<file path="config.mk">
export PLATFORM = ihp-sg13g2
export DESIGN_NAME = pipe_stage_skid
export DESIGN_NICKNAME = d
export VERILOG_FILES = /design/src/rtl/pipe_stage_skid.sv
export SDC_FILE = /design/constraint.sdc
export NUM_CORES = 1
export LEC_CHECK = 0
export BUFFER_PORTS_ARGS = -buffer_cell sg13g2_buf_2
export CAP_MARGIN = 40
export CORE_ASPECT_RATIO = 1.1
export CORE_MARGIN = 20
export CORE_UTILIZATION = 40
export DETAILED_ROUTE_END_ITERATION = 8
export MAX_ROUTING_LAYER = Metal4
export SKIP_LAST_GASP = 1
export SLEW_MARGIN = 15
export SYNTH_ARGS = -nofsm -noshare
export SYNTH_HDL_FRONTEND = slang
export SYNTH_SLANG_ARGS = --single-unit
</file>
<file path="constraint.sdc">
create_clock -name clk_i -period 5 [get_ports clk_i]
set_input_delay 0.5 -clock clk_i [delete_from_list [all_inputs] [get_ports clk_i]]
set_output_delay 0.5 -clock clk_i [all_outputs]
set_load 0.01 [all_outputs]
</file>
<file path="src/rtl/pipe_stage_skid.sv">
// pipe_stage_skid: inter-stage pipeline register with a valid/ready handshake.
// A main slot drives the outputs; a skid slot absorbs the one extra entry that
// can arrive in the cycle backpressure appears, so in_ready_o can be a flop.
// Control and payload are stored separately: control is forced to BUBBLE in
// the register whenever a slot empties or is flushed, payload simply holds.
// Optional feature: define PIPE_STAGE_STALL_CNT_EN to add stall_cnt_o, a
// saturating count of cycles where an entry is offered but not taken.
module pipe_stage_skid #(
    parameter int                CTRL_W = 8,
    parameter int                DATA_W = 128,
    parameter logic [CTRL_W-1:0] BUBBLE = '0
) (
    input  logic              clk_i,
    input  logic              rst_i,
    input  logic              flush_i,
    input  logic              in_valid_i,
    output logic              in_ready_o,
    input  logic [CTRL_W-1:0] in_ctrl_i,
    input  logic [DATA_W-1:0] in_data_i,
    output logic              out_valid_o,
    input  logic              out_ready_i,
    output logic [CTRL_W-1:0] out_ctrl_o,
    output logic [DATA_W-1:0] out_data_o
`ifdef PIPE_STAGE_STALL_CNT_EN
    ,
    output logic [31:0]       stall_cnt_o
`endif
);

    typedef enum logic [1:0] {
        ST_EMPTY = 2'd0,
        ST_ONE   = 2'd1,
        ST_TWO   = 2'd2
    } state_t;

    // What the main slot loads on the next edge.
    typedef enum logic [1:0] {
        MS_HOLD = 2'd0,
        MS_IN   = 2'd1,
        MS_SKID = 2'd2,
        MS_BUB  = 2'd3
    } main_sel_t;

    state_t    state_q;
    state_t    state_d;
    main_sel_t main_sel;
    logic      ld_skid;
    logic      clr_skid;
    logic      in_ready_q;
    logic      vld_p0;
    logic      accept;
    logic      drain;

    logic [CTRL_W-1:0] main_ctrl_p0;
    logic [DATA_W-1:0] main_data_p0;
    logic [CTRL_W-1:0] skid_ctrl_p1;
    logic [DATA_W-1:0] skid_data_p1;

    assign vld_p0 = (state_q != ST_EMPTY);
    assign accept = in_valid_i & in_ready_q;
    assign drain  = vld_p0 & out_ready_i;

    // Next-state and slot-load decisions; flush overrides every handshake.
    always_comb begin
        state_d  = state_q;
        main_sel = MS_HOLD;
        ld_skid  = 1'b0;
        clr_skid = 1'b0;
        if (flush_i) begin
            state_d = ST_EMPTY;
        end else begin
            case (state_q)
                ST_EMPTY: begin
                    if (accept) begin
                        state_d  = ST_ONE;
                        main_sel = MS_IN;
                    end
                end
                ST_ONE: begin
                    if (accept && drain) begin
                        main_sel = MS_IN;
                    end else if (accept) begin
                        state_d = ST_TWO;
                        ld_skid = 1'b1;
                    end else if (drain) begin
                        state_d  = ST_EMPTY;
                        main_sel = MS_BUB;
                    end
                end
                ST_TWO: begin
                    // in_ready is low here, so only a drain can happen.
                    if (drain) begin
                        state_d  = ST_ONE;
                        main_sel = MS_SKID;
                        clr_skid = 1'b1;
                    end
                end
                default: begin
                    state_d = ST_EMPTY;
                end
            endcase
        end
    end

    // State register plus registered ready, precomputed from the next state.
    always_ff @(posedge clk_i or posedge rst_i) begin
        if (rst_i) begin
            state_q    <= ST_EMPTY;
            in_ready_q <= 1'b1;
        end else begin
            state_q    <= state_d;
            in_ready_q <= (state_d != ST_TWO);
        end
    end

    // ---- main slot (stage p0): drives the outputs ----
    // Main slot: control goes to BUBBLE when emptied/flushed, payload holds.
    always_ff @(posedge clk_i or posedge rst_i) begin
        if (rst_i) begin
            main_ctrl_p0 <= BUBBLE;
            main_data_p0 <= '0;
        end else if (flush_i) begin
            main_ctrl_p0 <= BUBBLE;
        end else begin
            case (main_sel)
                MS_IN: begin
                    main_ctrl_p0 <= in_ctrl_i;
                    main_data_p0 <= in_data_i;
                end
                MS_SKID: begin
                    main_ctrl_p0 <= skid_ctrl_p1;
                    main_data_p0 <= skid_data_p1;
                end
                MS_BUB: begin
                    main_ctrl_p0 <= BUBBLE;
                end
                default: begin
                end
            endcase
        end
    end

    // ---- skid slot (stage p1): second entry caught under backpressure ----
    // Skid slot: captures the overflow entry, returns to BUBBLE when vacated.
    always_ff @(posedge clk_i or posedge rst_i) begin
        if (rst_i) begin
            skid_ctrl_p1 <= BUBBLE;
            skid_data_p1 <= '0;
        end else if (flush_i || clr_skid) begin
            skid_ctrl_p1 <= BUBBLE;
        end else if (ld_skid) begin
            skid_ctrl_p1 <= in_ctrl_i;
            skid_data_p1 <= in_data_i;
        end
    end

    assign in_ready_o  = in_ready_q;
    assign out_valid_o = vld_p0;
    assign out_ctrl_o  = main_ctrl_p0;
    assign out_data_o  = main_data_p0;

`ifdef PIPE_STAGE_STALL_CNT_EN
    logic [31:0] stall_cnt_q;

    // Increment that sticks at all-ones instead of wrapping.
    function automatic logic [31:0] sat_inc(input logic [31:0] cnt);
        if (cnt == 32'hFFFF_FFFF) begin
            return cnt;
        end
        return cnt + 32'd1;
    endfunction

    // Stall counter: counts offered-but-refused cycles; only reset clears it.
    always_ff @(posedge clk_i or posedge rst_i) begin
        if (rst_i) begin
            stall_cnt_q <= '0;
        end else if (vld_p0 && !out_ready_i) begin
            stall_cnt_q <= sat_inc(stall_cnt_q);
        end
    end

    assign stall_cnt_o = stall_cnt_q;
`endif

endmodule
</file>
Word-level counts from Yosys, hierarchy flattened
Index checks and enable logic that the tools add are counted.
{ "totals": {"regBits": 275, "input_bits": 141, "output_inout_bits": 138, "wordCells": 51} }
{ "classes": {"n_eq_ne": 6, "n_mux": 26, "n_bitwise": 4, "n_reduce_logical": 9} }
{ "op_table": {"columns": ["operator", "n"], "rows": [
  ["$pmux 128 s2", 1],
  ["$mux 8", 3],
  ["$pmux 8 s3", 1],
  ["$mux 2", 11],
  ["$pmux 2 s3", 2],
  ["$mux 1", 8],
  ["$eq 2x2->1 const B", 3],
  ["$reduce_bool 2->1", 3],
  ["$eq 2x1->1 const B", 2],
  ["$reduce_and 2->1", 2],
  ["$reduce_bool 4->1", 1],
  ["$and 1x1->1", 2],
  ["$logic_not 2->1", 1],
  ["$ne 2x2->1 const B", 1],
  ["$not 1->1", 2],
  ["$logic_and 1x1->1", 1],
  ["$logic_or 1x1->1", 1]
]} }

Logic depth before layout (Yosys ltp)
Gate-level depths: netlist of the first run.
{ "logic_depth": {"depth_word": 10, "depth_mapped": 9, "ltp_nobuf": 5} }

Least setup slack after synthesis of the first run
No wires, ideal clock.
{ "synth_timing": {"kind": "input to register", "startpoint": "in out_ready_i", "endpoint": "reg main_data_p0[100], in the netlist out_data_o[100]", "setup_time_ns": 0.123, "arrival_ns": 1.229, "t_required_ns": 4.877, "setup_slack_ns": 3.648, "path_stages": 9, "path_buffers": 4, "cell_sequence": "buf_8 nand3b_1 nor2_2 buf_8 buf_16 buf_16 nor2b_1 a21oi_2 a21oi_2"} }
{ "synth_via": {"elab_chain_cells": 9, "word_cells_on_any_way": 13, "classes_between": "eq/ne: 2; mux: 7; bitwise: 1; reduce/logical: 3"} }
{ "synth_lines": {"columns": ["item", "line_no", "source"], "rows": [
  ["start: declaration", "21", "input logic out_ready_i,"],
  ["$and 1x1->1 *", "61", "assign drain = vld_p0 & out_ready_i;"],
  ["$mux 2", "85", "end else if (drain) begin"],
  ["$mux 2", "82", "end else if (accept) begin"],
  ["$mux 2", "80", "if (accept && drain) begin"],
  ["$pmux 2 s3 *", "72", "case (state_q)"],
  ["$mux 2 *", "69", "if (flush_i) begin"],
  ["$eq 2x2->1 or $eq 2x1->1 (tied branches)", "125", "case (main_sel)"],
  ["$reduce_bool 2->1 (no source line)", null, null],
  ["$reduce_and 2->1 (no source line)", null, null],
  ["end signal: assignment", "128", "main_data_p0 <= in_data_i;"],
  ["end signal: assignment", "132", "main_data_p0 <= skid_data_p1;"],
  ["end: declaration", "55", "logic [DATA_W-1:0] main_data_p0;"]
]} }
Mark *: on every way between the ends. The rest lies on a longest branch, timed or not.
A chain may end at the register's enable or synchronous reset.

Worst setup path after layout of the first run
{ "layout_timing": {"startpoint": "in out_ready_i", "endpoint": "reg main_data_p0[42], in the netlist out_data_o[42]"} }
The elaborated chain is that of the path after synthesis.

==> run summary, run 1 <==
Setup Buffers After CTS -> 0
CP peak stage delay -> 0.25 ns
CTS sink count -> 275
Crit path kind -> in2reg
Tapcell count -> 0
Worst-path clk slew -> 0.03 ns
Switching part of the total power -> 18.2%
Share of post-route cells with drive strength above 1 -> 32.4%
Syn Nets -> 1,238
First-pass GRT wire length -> 69.9 mm
Num ports -> 279
Hold slack -> 0.291 ns
CTS Buf Count -> 44
Pins over their fanout limit -> 0
Design Area, Final -> 27,700 um2
GRT Util Overall -> 10.0%
Number of vias per cell -> 5.97
N_diodes -> 0
Placed inst area -> 25,600 um2
Crit path max-delay cell type -> nor2_2
Die Area -> 81,000 um2
Final TNS setup -> 0 ns
GR Overflow Total -> 0
DR pass1 iterations -> 4
Max Root-Sink Buffers -> 3
DRT Wirelength -> 46.0 mm
Synth warnings -> 1
Library cells used by synthesis -> 24
Worst Tran Pin Value -> 0.384 ns
Skew-Pair Late Insertion Delay -> 0.30 ns
DRC violations left -> 0
Pwr dens -> 235 nW/um2
Row cnt -> 67
Max IR drop VDD -> 2940 uV
Clock power share -> 30.5%
Worst path arrival time -> 2.37 ns
Most Frequent Cell on Critical Path -> buf_1
Worst Hold Class -> reg2reg
HPWL Detailed -> 36.9 mm
DIE HEIGHT -> 297 um
Final Critical Period -> 2.20 ns
Achievable frequency -> 455 MHz
Starting DRT DRC Count -> 355
Pleak -> 2.16 uW
Max-slew violation count -> 0
CP Max Fanout -> 8
# hold bufs at CTS -> 0
RSZ-0062 raised after global routing -> no
Int Power -> 5320 uW
Post-synth top area share -> 56.3%
DR vias -> 8,958
Sequential fraction of the synthesis area -> 56.3%
Syn Area/Cell -> 21.8 um2
Reg power frac -> 58.7%
Routability congestion estimate -> 0.653
TritonCTS clock tree -> done
Max-slew headroom -> 84.7%
Crit share post-route -> 44.0%
Synth area leaders -> dfrbpq_1 56%, mux2_1 9.7%, a21oi_2 9.1%
Cell taking the most area after synthesis -> dfrbpq_1
Starting Density -> 40.6%
Post-route ant nets -> 0
DIE WIDTH -> 273 um
PortBufs -> 278
Post-synthesis cell count -> 1,097
Status -> complete, no violations
Net Switching -> 1190 uW
Comb power frac -> 10.8%
Final net count -> 1,637
Final Hold Fails -> 0
Post-Synthesis Cell Area -> 23,900 um2
# setup viols final -> 0
Max_cap viols -> 0
WL/cell -> 30.7 um
Final worst clock skew -> 0.0102 ns
Critical path endpoint category -> register
Clock root cell -> buf_8
# resized after CTS -> 0
H-tree depth -> 3
Area Growth Syn to Fin -> 15.5%
Area of the core -> 59,000 um2
WP data required -> 5.17 ns
Startpoint types -> input port
Initial antenna violation count -> 0
Largest net degree at the start of global routing -> 9
Yosys reg bits -> 275
Cell Chain, Critical Path -> buf_2 > buf_1 > nand3b_1 > nor2_2 > buf_2 > buf_1 > buf_1 > buf_1 > buf_1 > nor2b_1 > a21oi_2 > a21oi_1
Vias in the first global route -> 9,785
==> synth_stat cells (all sizes together) <==
cell type,number
o21ai,10
nor2,131
dfrbpq,275
xnor2,1
or3,2
buf,84
nor3,2
nand2b,12
nor2b,132
nand3b,1
nand3,8
mux2,128
or2,1
a221oi,1
nand2,25
inv,3
a21oi,281
==> sequential cells by signal (all words and copies together) (netlist names) <==
name,flops
in_ready_o,1
out_ctrl_o,8
out_data_o,128
skid_ctrl_p1,8
skid_data_p1,128
state_q,2
==> final timing paths <==
check / startpoint / end / slack, ns / depth (start not counted)
max reg2reg: state_q[1]$_DFF_PP0_ / out_data_o[42]$_DFFE_PP0P_ / 2.94 / 10
min reg2reg: out_ctrl_o[3]$_DFFE_PP0P_ / out_ctrl_o[3]$_DFFE_PP0P_ / 0.29 / 2
min: out_ctrl_o[3]$_DFFE_PP0P_ / out_ctrl_o[3]$_DFFE_PP0P_ / 0.29 / 2
max in group asynchronous: rst_i / out_data_o[110]$_DFFE_PP0P_ / 3.33 / 7
min in group asynchronous: rst_i / skid_data_p1[127]$_DFFE_PP0P_ / 0.61 / 3
max: out_ready_i / out_data_o[42]$_DFFE_PP0P_ / 2.80 / 12
==> cell type report <==
class                   instances  area (um2)
fillers                      3353       31300
flip-flops and latches        275       13500
clock buffers                  50        2070
multi-input cells             735        8410
repair buffers                437        3680
inverters                       3        18.1
==> power groups by stage <==
| stage | registers [uW] | clock network [uW] | logic, uW |
|---|---|---|---|
| after global placement | 3840 | 0 | 705 |
| after global routing | 3860 | 2080 | 780 |
| after floorplan | 3850 | 0 | 409 |
| after detailed placement | 3840 | 0 | 715 |
| final | 3820 | 1980 | 705 |
| after CTS | 3820 | 2000 | 719 |
==> cells in the final DEF (no fill, tap or decap), drive strengths merged <==
master,n
xnor2,1
nor2b,132
a21oi,281
inv,3
buf,487
nand2b,12
nand3,8
or3,2
nand2,25
dfrbpq,275
mux2,128
nand3b,1
o21ai,10
a221oi,1
nor3,2
nor2,131
or2,1
==> kinds of logic after synthesis <==
| kind of cell | synth area share [%] |
|---|---|
| XOR/XNOR | 0.0606 |
| AND/OR/NAND/NOR | 10.9 |
| flip-flops | 56.3 |
| buffers and inverters | 8.60 |
| multiplexers | 9.70 |
| AO/OA/AOI/OAI | 14.5 |
==> critical path, delay by kind of cell <==
kind            cells  cell delay [ns]
simple gates        3             0.54
compound gates      2             0.12
buf+inv             7             1.20
==> through the flow <==
step / util, % / power (uW) / worst slack, ns / cells
floorplan: - / 4260 / 1.94 / 1097
global placement: 43.4 / 4540 / 2.55 / 1450
detailed placement: 43.4 / 4560 / 2.46 / 1450
CTS: 46.9 / 6550 / 2.78 / 1500
global route: 46.9 / 6720 / 2.59 / 1500
finish: 46.9 / 6510 / 2.80 / 1500
==> per-layer routing <==
layer | global-route usage, % | wire [um] | share of wire [%] | vias to the layer above
Metal1 | - | - | - | 4754
Metal2 | 18.0 | 25500 | 55 | 4162
Metal3 | 11.7 | 20300 | 44 | 42
Metal4 | 0 | 241 | 0.52 | 0
Metal5 | - | 0 | 0 | -
No activity file was read; power rests on OpenSTA's default activity.
==> run 2: changes to the inputs <==
--- a/config.mk
+++ b/config.mk
@@ -5,6 +5,7 @@
 export SDC_FILE = /design/constraint.sdc
 export NUM_CORES = 1
 export LEC_CHECK = 0
+export ABC_AREA = 1
 export BUFFER_PORTS_ARGS = -buffer_cell sg13g2_buf_2
 export CAP_MARGIN = 40
 export CORE_ASPECT_RATIO = 1.1
==> constraint.sdc (replaced) <==
create_clock -name clk_i -period 2.1 [get_ports clk_i]
set_input_delay 0.21 -clock clk_i [delete_from_list [all_inputs] [get_ports clk_i]]
set_output_delay 0.21 -clock clk_i [all_outputs]
set_load 0.01 [all_outputs]
==> run 2 against run 1 <==
Effect of this change: utilization is 1.3 points higher; combinational power grew to 2.8 times the previous value; critical path depth is 1 lower; sequential share of layout area is 2.7 points lower; final cell count is 30% higher; sequential cell count stayed put; critical path type unchanged.
==> run summary, run 2 <==
Count leader, synth -> dfrbpq_1
# hold bufs at CTS -> 0 (unchanged)
DRT Wirelength -> 51.8 mm (+13%)
Most Frequent Cell on Critical Path -> buf_1
Yosys reg bits -> 275 (unchanged)
Achievable frequency -> 567 MHz
Clock root cell -> buf_8
Tapcell count -> 0 (unchanged)
Most frequent cells after synthesis -> 275 x dfrbpq_1, 243 x nand2_2, 154 x nand2_1
N_diodes -> 0 (unchanged)
Critical path endpoint category -> register
Max-slew headroom -> 88.7% (+4.0 points)
First-pass GRT wire length -> 79.7 mm (+14%)
Pwr dens -> 541 nW/um2 (+130%)
Area of the core -> 60,800 um2 (+3.2%)
Post-Synthesis Cell Area -> 24,700 um2 (+3.1%)
Share of post-route cells with drive strength above 1 -> 30.9% (-1.5 points)
Metal3 WL -> 24.2 mm (+19%)
Wl on Metal2 -> 27.2 mm (+6.4%)
Crit path max-delay cell type -> dlygate4sd3_1
CP Max Fanout -> 8 (unchanged)
Startpoint types -> input port
TritonCTS clock tree -> done
Worst path arrival time -> 1.95 ns (-0.42 ns)
Final net count -> 2,080 (+27%)
Max IR drop VDD -> 7990 uV (+170%)
Post-synthesis cell count -> 1,503 (+37%)
Post-synth top area share -> 54.6% (-1.7 points)
Worst Hold Class -> in2reg
Routability congestion estimate -> 0.694 (+6.2%)
Syn Area/Cell -> 16.4 um2 (-25%)
# fillers -> 3,579 (+6.7%)
Max-slew violation count -> 0 (unchanged)
Post-route ant nets -> 0 (unchanged)
Largest family of logic cells by synthesized area -> simple AND/OR/NAND/NOR gates
Pins over their fanout limit -> 0 (unchanged)
Worst Tran Pin Value -> 0.283 ns (-0.101 ns)
Compound-Gate Fraction of Synth Area -> 10.1% (-4.4 points)
GRT Util Overall -> 11.2% (+1.2 points)
# setup viols final -> 0 (unchanged)
Final Critical Period -> 1.76 ns
DRC violations left -> 0 (unchanged)
CTS sink count -> 275 (unchanged)
Xor and xnor area share after synthesis -> 0% (-0.061 points)
Vias in the first global route -> 11,800 (+20%)
DIE HEIGHT -> 301 um (+1.3%)
Pleak -> 2.16 uW (+0.15%)
Max_cap viols -> 0 (unchanged)
H-tree depth -> 3 (unchanged)
Crit share post-route -> 83.9%
WL/cell -> 26.7 um (-13%)
CTS Buf Count -> 44 (unchanged)
Num ports -> 279 (unchanged)
Final Hold Fails -> 0 (unchanged)
Area of the multi-input gates -> 8760 um2 (+4.2%)
Starting DRT DRC Count -> 407 (+15%)
Pre-CTS setup slack -> 0.357 ns (-2.10 ns)
DR pass1 iterations -> 4 (unchanged)
Final TNS setup -> 0 ns (unchanged)
DR vias -> 11,000 (+23%)
Most common cell after layout, fill and taps aside -> buf_2
Max Root-Sink Buffers -> 3 (unchanged)
Initial antenna violation count -> 0 (unchanged)
Status -> complete, no violations
Skew-Pair Late Insertion Delay -> 0.31 ns (about the same)
GR Overflow Total -> 0 (unchanged)
Number of vias per cell -> 5.68 (-4.8%)
Placed inst area -> 27,200 um2 (+6.4%)
Wire length on Metal4 -> 416 um (+73%)
Starting Density -> 40.6% (about the same)
Crit path kind -> in2reg
Row cnt -> 68 (+1.5%)
Setup Buffers After CTS -> 0 (unchanged)
RSZ-0062 raised after global routing -> no
Syn Nets -> 1,644 (+33%)
Synth warnings -> 1 (unchanged)
Register area -> 13,500 um2 (unchanged)
# resized after CTS -> 0 (unchanged)
PortBufs -> 278 (unchanged)
Cell Chain, Critical Path -> dlygate4sd3_1 > buf_2 > inv_1 > nand3_1 > buf_2 > buf_1 > buf_1 > buf_1 > a21oi_1 > nand2_2 > nand2_2
Area Growth Syn to Fin -> 18.7%
CP peak stage delay -> 0.39 ns (+0.14 ns)
Most frequent cells in the layout -> 295 x buf_2, 275 x dfrbpq_1, 243 x nand2_2, 194 x buf_1, 154 x nand2_1
Library cells used by synthesis -> 18 (-25%)
WP data required -> 2.29 ns (-2.88 ns)
Ys flop type -> dfrbpq_1
Largest net degree at the start of global routing -> 9 (unchanged)
HPWL Detailed -> 41.2 mm (+12%)
DIE WIDTH -> 277 um (+1.3%)
Worst setup margin -> 0.337 ns (-2.46 ns)
Final worst clock skew -> 0.00939 ns (-0.000851 ns)
Design Area, Final -> 29,300 um2 (+6.0%)
Die Area -> 83,200 um2 (+2.7%)
Worst-path clk slew -> 0.03 ns (about the same)
Sequential fraction of the synthesis area -> 54.6% (-1.7 points)
Simple-gate share of the synthesized area -> 25.4% (+15 points)
Synth area leaders -> dfrbpq_1 55%, nand2_2 11%, nand3_1 5.4%
Mux cell area share after synthesis -> 0% (-9.7 points)
Cell taking the most area after synthesis -> dfrbpq_1
[run 2: cell types whose count changed in the layout (fill, tap and decap cells not counted), moves of 37 or more]
| cell | delta |
|---|---|
| buf_1 | +37 |
| nor2b_1 | -130 |
| a21oi_2 | -150 |
| nand3_1 | +138 |
| nand2_2 | +243 |
| inv_1 | +141 |
| o21ai_1 | +127 |
| mux2_1 | -128 |
| nand2_1 | +129 |
[run 2: where the power goes]
group	internal, uW	switching [uW]
logic	886	1100
clock network	3140	1590
registers	8720	408
total	12700	3110
[run 2: per-layer routing]
| layer | share of wire (%) | track usage [%] |
|---|---|---|
| Metal2 | 52 | 19.3 |
| Metal3 | 47 | 13.6 |
| Metal4 | 0.80 | 0 |
| Metal5 | 0 | - |
[run 2: logic make-up (layout without fill, tap and decap cells)]
| kind of cell | Yosys count | in the layout |
|---|---|---|
| AOI/OAI and AO/OA | 275 | 275 |
| buffers and inverters | 251 | 691 |
| DFF | 275 | 275 |
| and+or+nand+nor | 702 | 702 |
[run 2: layout make-up]
type | instances | share of cell area (%)
sequential | 275 | 46.0
inverter | 146 | 2.77
multi-input combinational | 977 | 29.9
clock buffer | 50 | 7.07
timing repair buffer | 495 | 14.3
[run 2: final timing paths]
kind | startpoint | to | slack [ns] | cells after the start
max in group asynchronous | rst_i | out_data_o[124]$_DFFE_PP0P_ | 1.21 | 5
hold reg to reg | skid_data_p1[32]$_DFFE_PP0P_ | skid_data_p1[32]$_DFFE_PP0P_ | 0.29 | 2
setup reg to reg | state_q[0]$_DFF_PP0_ | out_data_o[89]$_DFFE_PP0P_ | 0.47 | 9
setup / recovery | flush_i | out_data_o[29]$_DFFE_PP0P_ | 0.34 | 11
hold / removal | in_data_i[99] | skid_data_p1[99]$_DFFE_PP0P_ | 0.09 | 3
min in group asynchronous | rst_i | skid_data_p1[117]$_DFFE_PP0P_ | 0.17 | 2
[run 2: critical path, delay by kind of cell]
family	cells	cell delay (ns)
AND/OR/NAND/NOR	3	0.34
AO/OA/AOI/OAI	1	0.13
buffers and inverters	7	1.27
[run 2: through the flow]
step | hold slack (ns) | std cells | utilization [%] | power, uW
after floorplan | 0.263 | 1503 | - | 10300
after global placement | 0.278 | 1892 | 44.7 | 11100
after detailed placement | 0.282 | 1892 | 44.7 | 11200
after CTS | 0.00954 | 1942 | 48.1 | 16000
after global routing | 0.0446 | 1943 | 48.2 | 16400
final | 0.0868 | 1943 | 48.2 | 15900
==> run 3: changes to the inputs <==
--- a/config.mk
+++ b/config.mk
@@ -5,7 +5,7 @@
 export SDC_FILE = /design/constraint.sdc
 export NUM_CORES = 1
 export LEC_CHECK = 0
-export ABC_AREA = 1
+export ABC_AREA = 0
 export BUFFER_PORTS_ARGS = -buffer_cell sg13g2_buf_2
 export CAP_MARGIN = 40
 export CORE_ASPECT_RATIO = 1.1
==> constraint.sdc (replaced) <==
create_clock -name clk_i -period 1.4 [get_ports clk_i]
set_input_delay 0.14 -clock clk_i [delete_from_list [all_inputs] [get_ports clk_i]]
set_output_delay 0.14 -clock clk_i [all_outputs]
set_load 0.01 [all_outputs]
==> run 3 against run 2 <==
Effect of this change: clock power grew 49%; via count shrank 16%; critical path depth shrank 6; largest power group unchanged; combinational power grew 35%.
==> run summary, run 3 (synthesis results as in run 1) <==
Crit path kind -> reg2reg
Worst-path clk slew -> 0.03 ns (about the same)
Critical path endpoint category -> register
Comb power frac -> 11.5% (-1.1 points)
WP data required -> 1.58 ns (-0.71 ns)
DRT Wirelength -> 47.0 mm (-9.4%)
TritonCTS clock tree -> done
# fillers -> 3,238 (-9.5%)
Max-slew headroom -> 88.0% (-0.76 points)
Worst path arrival time -> 1.48 ns (-0.47 ns)
PortBufs -> 278 (unchanged)
Status -> complete, no violations
Final TNS setup -> 0 ns (unchanged)
Int Power -> 19,100 uW (+50%)
Row cnt -> 67 (-1.5%)
HPWL Detailed -> 36.9 mm (-11%)
CP Max Fanout -> 7 (-1)
First-pass GRT wire length -> 70.2 mm (-12%)
Skew-Pair Late Insertion Delay -> 0.30 ns (about the same)
Worst Tran Pin Value -> 0.302 ns (+0.0190 ns)
H-tree depth -> 3 (unchanged)
Final net count -> 1,730 (-17%)
Net Switching -> 4270 uW (+37%)
Worst Hold Class -> in2reg
Starting DRT DRC Count -> 356 (-13%)
Reg power frac -> 58.3% (+0.7 points)
DIE WIDTH -> 273 um (-1.3%)
Most frequent cells in the layout -> 327 x buf_2, 275 x dfrbpq_1, 151 x a21oi_2
FF-to-FF End -> skid_data_p1[79]$_DFFE_PP0P_
GR Overflow Total -> 0 (unchanged)
Die Area -> 81,000 um2 (-2.6%)
Area Growth Syn to Fin -> 22.2%
Hold endpoint -> skid_ctrl_p1[4]$_DFFE_PP0P_
Post-route ant nets -> 0 (unchanged)
Clock root cell -> buf_8
DR vias -> 9,310 (-16%)
CTS Buf Count -> 44 (unchanged)
DR pass1 iterations -> 4 (unchanged)
DIE HEIGHT -> 297 um (-1.3%)
Number of vias per cell -> 5.84 (+2.8%)
CTS sink count -> 275 (unchanged)
Achievable frequency -> 774 MHz
Pins over their fanout limit -> 0 (unchanged)
Max-slew violation count -> 0 (unchanged)
N_diodes -> 0 (unchanged)
Initial antenna violation count -> 0 (unchanged)
Tapcell count -> 0 (unchanged)
Share of post-route cells with drive strength above 1 -> 35.2% (+4.3 points)
GRT Util Overall -> 10.1% (-1.0 points)
# setup viols final -> 0 (unchanged)
Max Root-Sink Buffers -> 3 (unchanged)
Largest net degree at the start of global routing -> 9 (unchanged)
Switching part of the total power -> 18.2% (-1.3 points)
Hold path start -> in_ctrl_i[4]
Hold slack -> 0.0300 ns (-0.0568 ns)
Vias in the first global route -> 9,998 (-15%)
WHS Path Cells -> 3 (unchanged)
Starting Density -> 40.6% (about the same)
Area of the core -> 59,000 um2 (-3.1%)
Clock power share -> 30.2% (+0.3 points)
RSZ-0062 raised after global routing -> no
Max IR drop VDD -> 14,600 uV (+82%)
Max_cap viols -> 0 (unchanged)
Num ports -> 279 (unchanged)
R2r setup slk -> 0.11 ns (-0.36 ns)
Pwr dens -> 800 nW/um2 (+48%)
Reg2Reg Depth -> 5 (-4)
Origin of the critical flop-to-flop path -> state_q[1]$_DFF_PP0_
Startpoint types -> register
WL/cell -> 29.5 um (+11%)
DRC violations left -> 0 (unchanged)
Routability congestion estimate -> 0.655 (-5.6%)
Final worst clock skew -> 0.00482 ns (-0.00457 ns)
Final Critical Period -> 1.29 ns
Crit share post-route -> 92.3%
Final Hold Fails -> 0 (unchanged)
Most common cell after layout, fill and taps aside -> buf_2
Pleak -> 2.10 uW (-2.9%)
-- run 3: final cells by class --
| class | count | area, um2 | area share (%) |
|---|---|---|---|
| sequential | 275 | 13500 | 46.1 |
| multi-input combinational | 735 | 8420 | 28.8 |
| timing repair buffer | 530 | 5260 | 18.0 |
| clock buffer | 50 | 2070 | 7.08 |
| inverter | 3 | 29.0 | 0.0992 |
-- run 3: per-stage QoR --
stage          area, um2  utilization [%]  setup WS [ns]  std cells  total power, uW
6_report           29200             49.6          0.107       1593            23400
5_1_grt            29200             49.6        0.00463       1593            24200
4_1_cts            28700             48.6         0.0274       1558            23500
3_5_place_dp       26200             44.5       -0.00598       1485            16300
3_3_place_gp       26200             44.5         0.0647       1484            16300
2_1_floorplan      24000                -          0.348       1097            15100
-- run 3: worst max-delay path by stage --
stage	start	endpoint	slack (ns)	depth (start not counted)
floorplan	state_q[0]$_DFF_PP0_	out_data_o[100]$_DFFE_PP0P_	0.35	9
global placement	flush_i	skid_data_p1[81]$_DFFE_PP0P_	0.06	6
detailed placement	state_q[1]$_DFF_PP0_	out_data_o[35]$_DFFE_PP0P_	-0.006	8
CTS	in_ready_o$_DFF_PP1_	out_data_o[15]$_DFFE_PP0P_	0.03	8
global route	state_q[1]$_DFF_PP0_	out_data_o[109]$_DFFE_PP0P_	0.005	10
finish	state_q[1]$_DFF_PP0_	skid_data_p1[79]$_DFFE_PP0P_	0.11	5
-- run 3: critical path, cell delays in order (launching register included) --
cell and delay, ns:
dfrbpq_1 0.22, nand2b_1 0.17, nor3_2 0.18, buf_2 0.18, buf_1 0.22, mux2_1 0.21
-- run 3: layer usage --
metal   global-route usage (%)  share of wire (%)  routed length [um]  vias up
Metal1                       -                  -                   -     4945
Metal5                       -                  0                   0        -
Metal2                    18.4                 56               26100     4287
Metal4                       0                1.4                 655        0
Metal3                    11.7                 43               20200       78
-- run 3: repair_timing --
item | CTS | global route
hold endpoints to repair | 18 | 34
hold buffers | 18 | 34
endpoints found under the setup margin | 30 | 82
setup buffers | 5 | 1
resized for setup | 0 | 8
pin swaps | 2 | 1
-- run 3: power groups by stage --
stage | clock network (uW) | logic [uW] | registers (uW)
after floorplan | 0 | 1460 | 13700
after global placement | 0 | 2570 | 13700
after detailed placement | 0 | 2620 | 13700
after CTS | 7170 | 2670 | 13700
after global routing | 7460 | 2960 | 13800
final | 7070 | 2690 | 13600
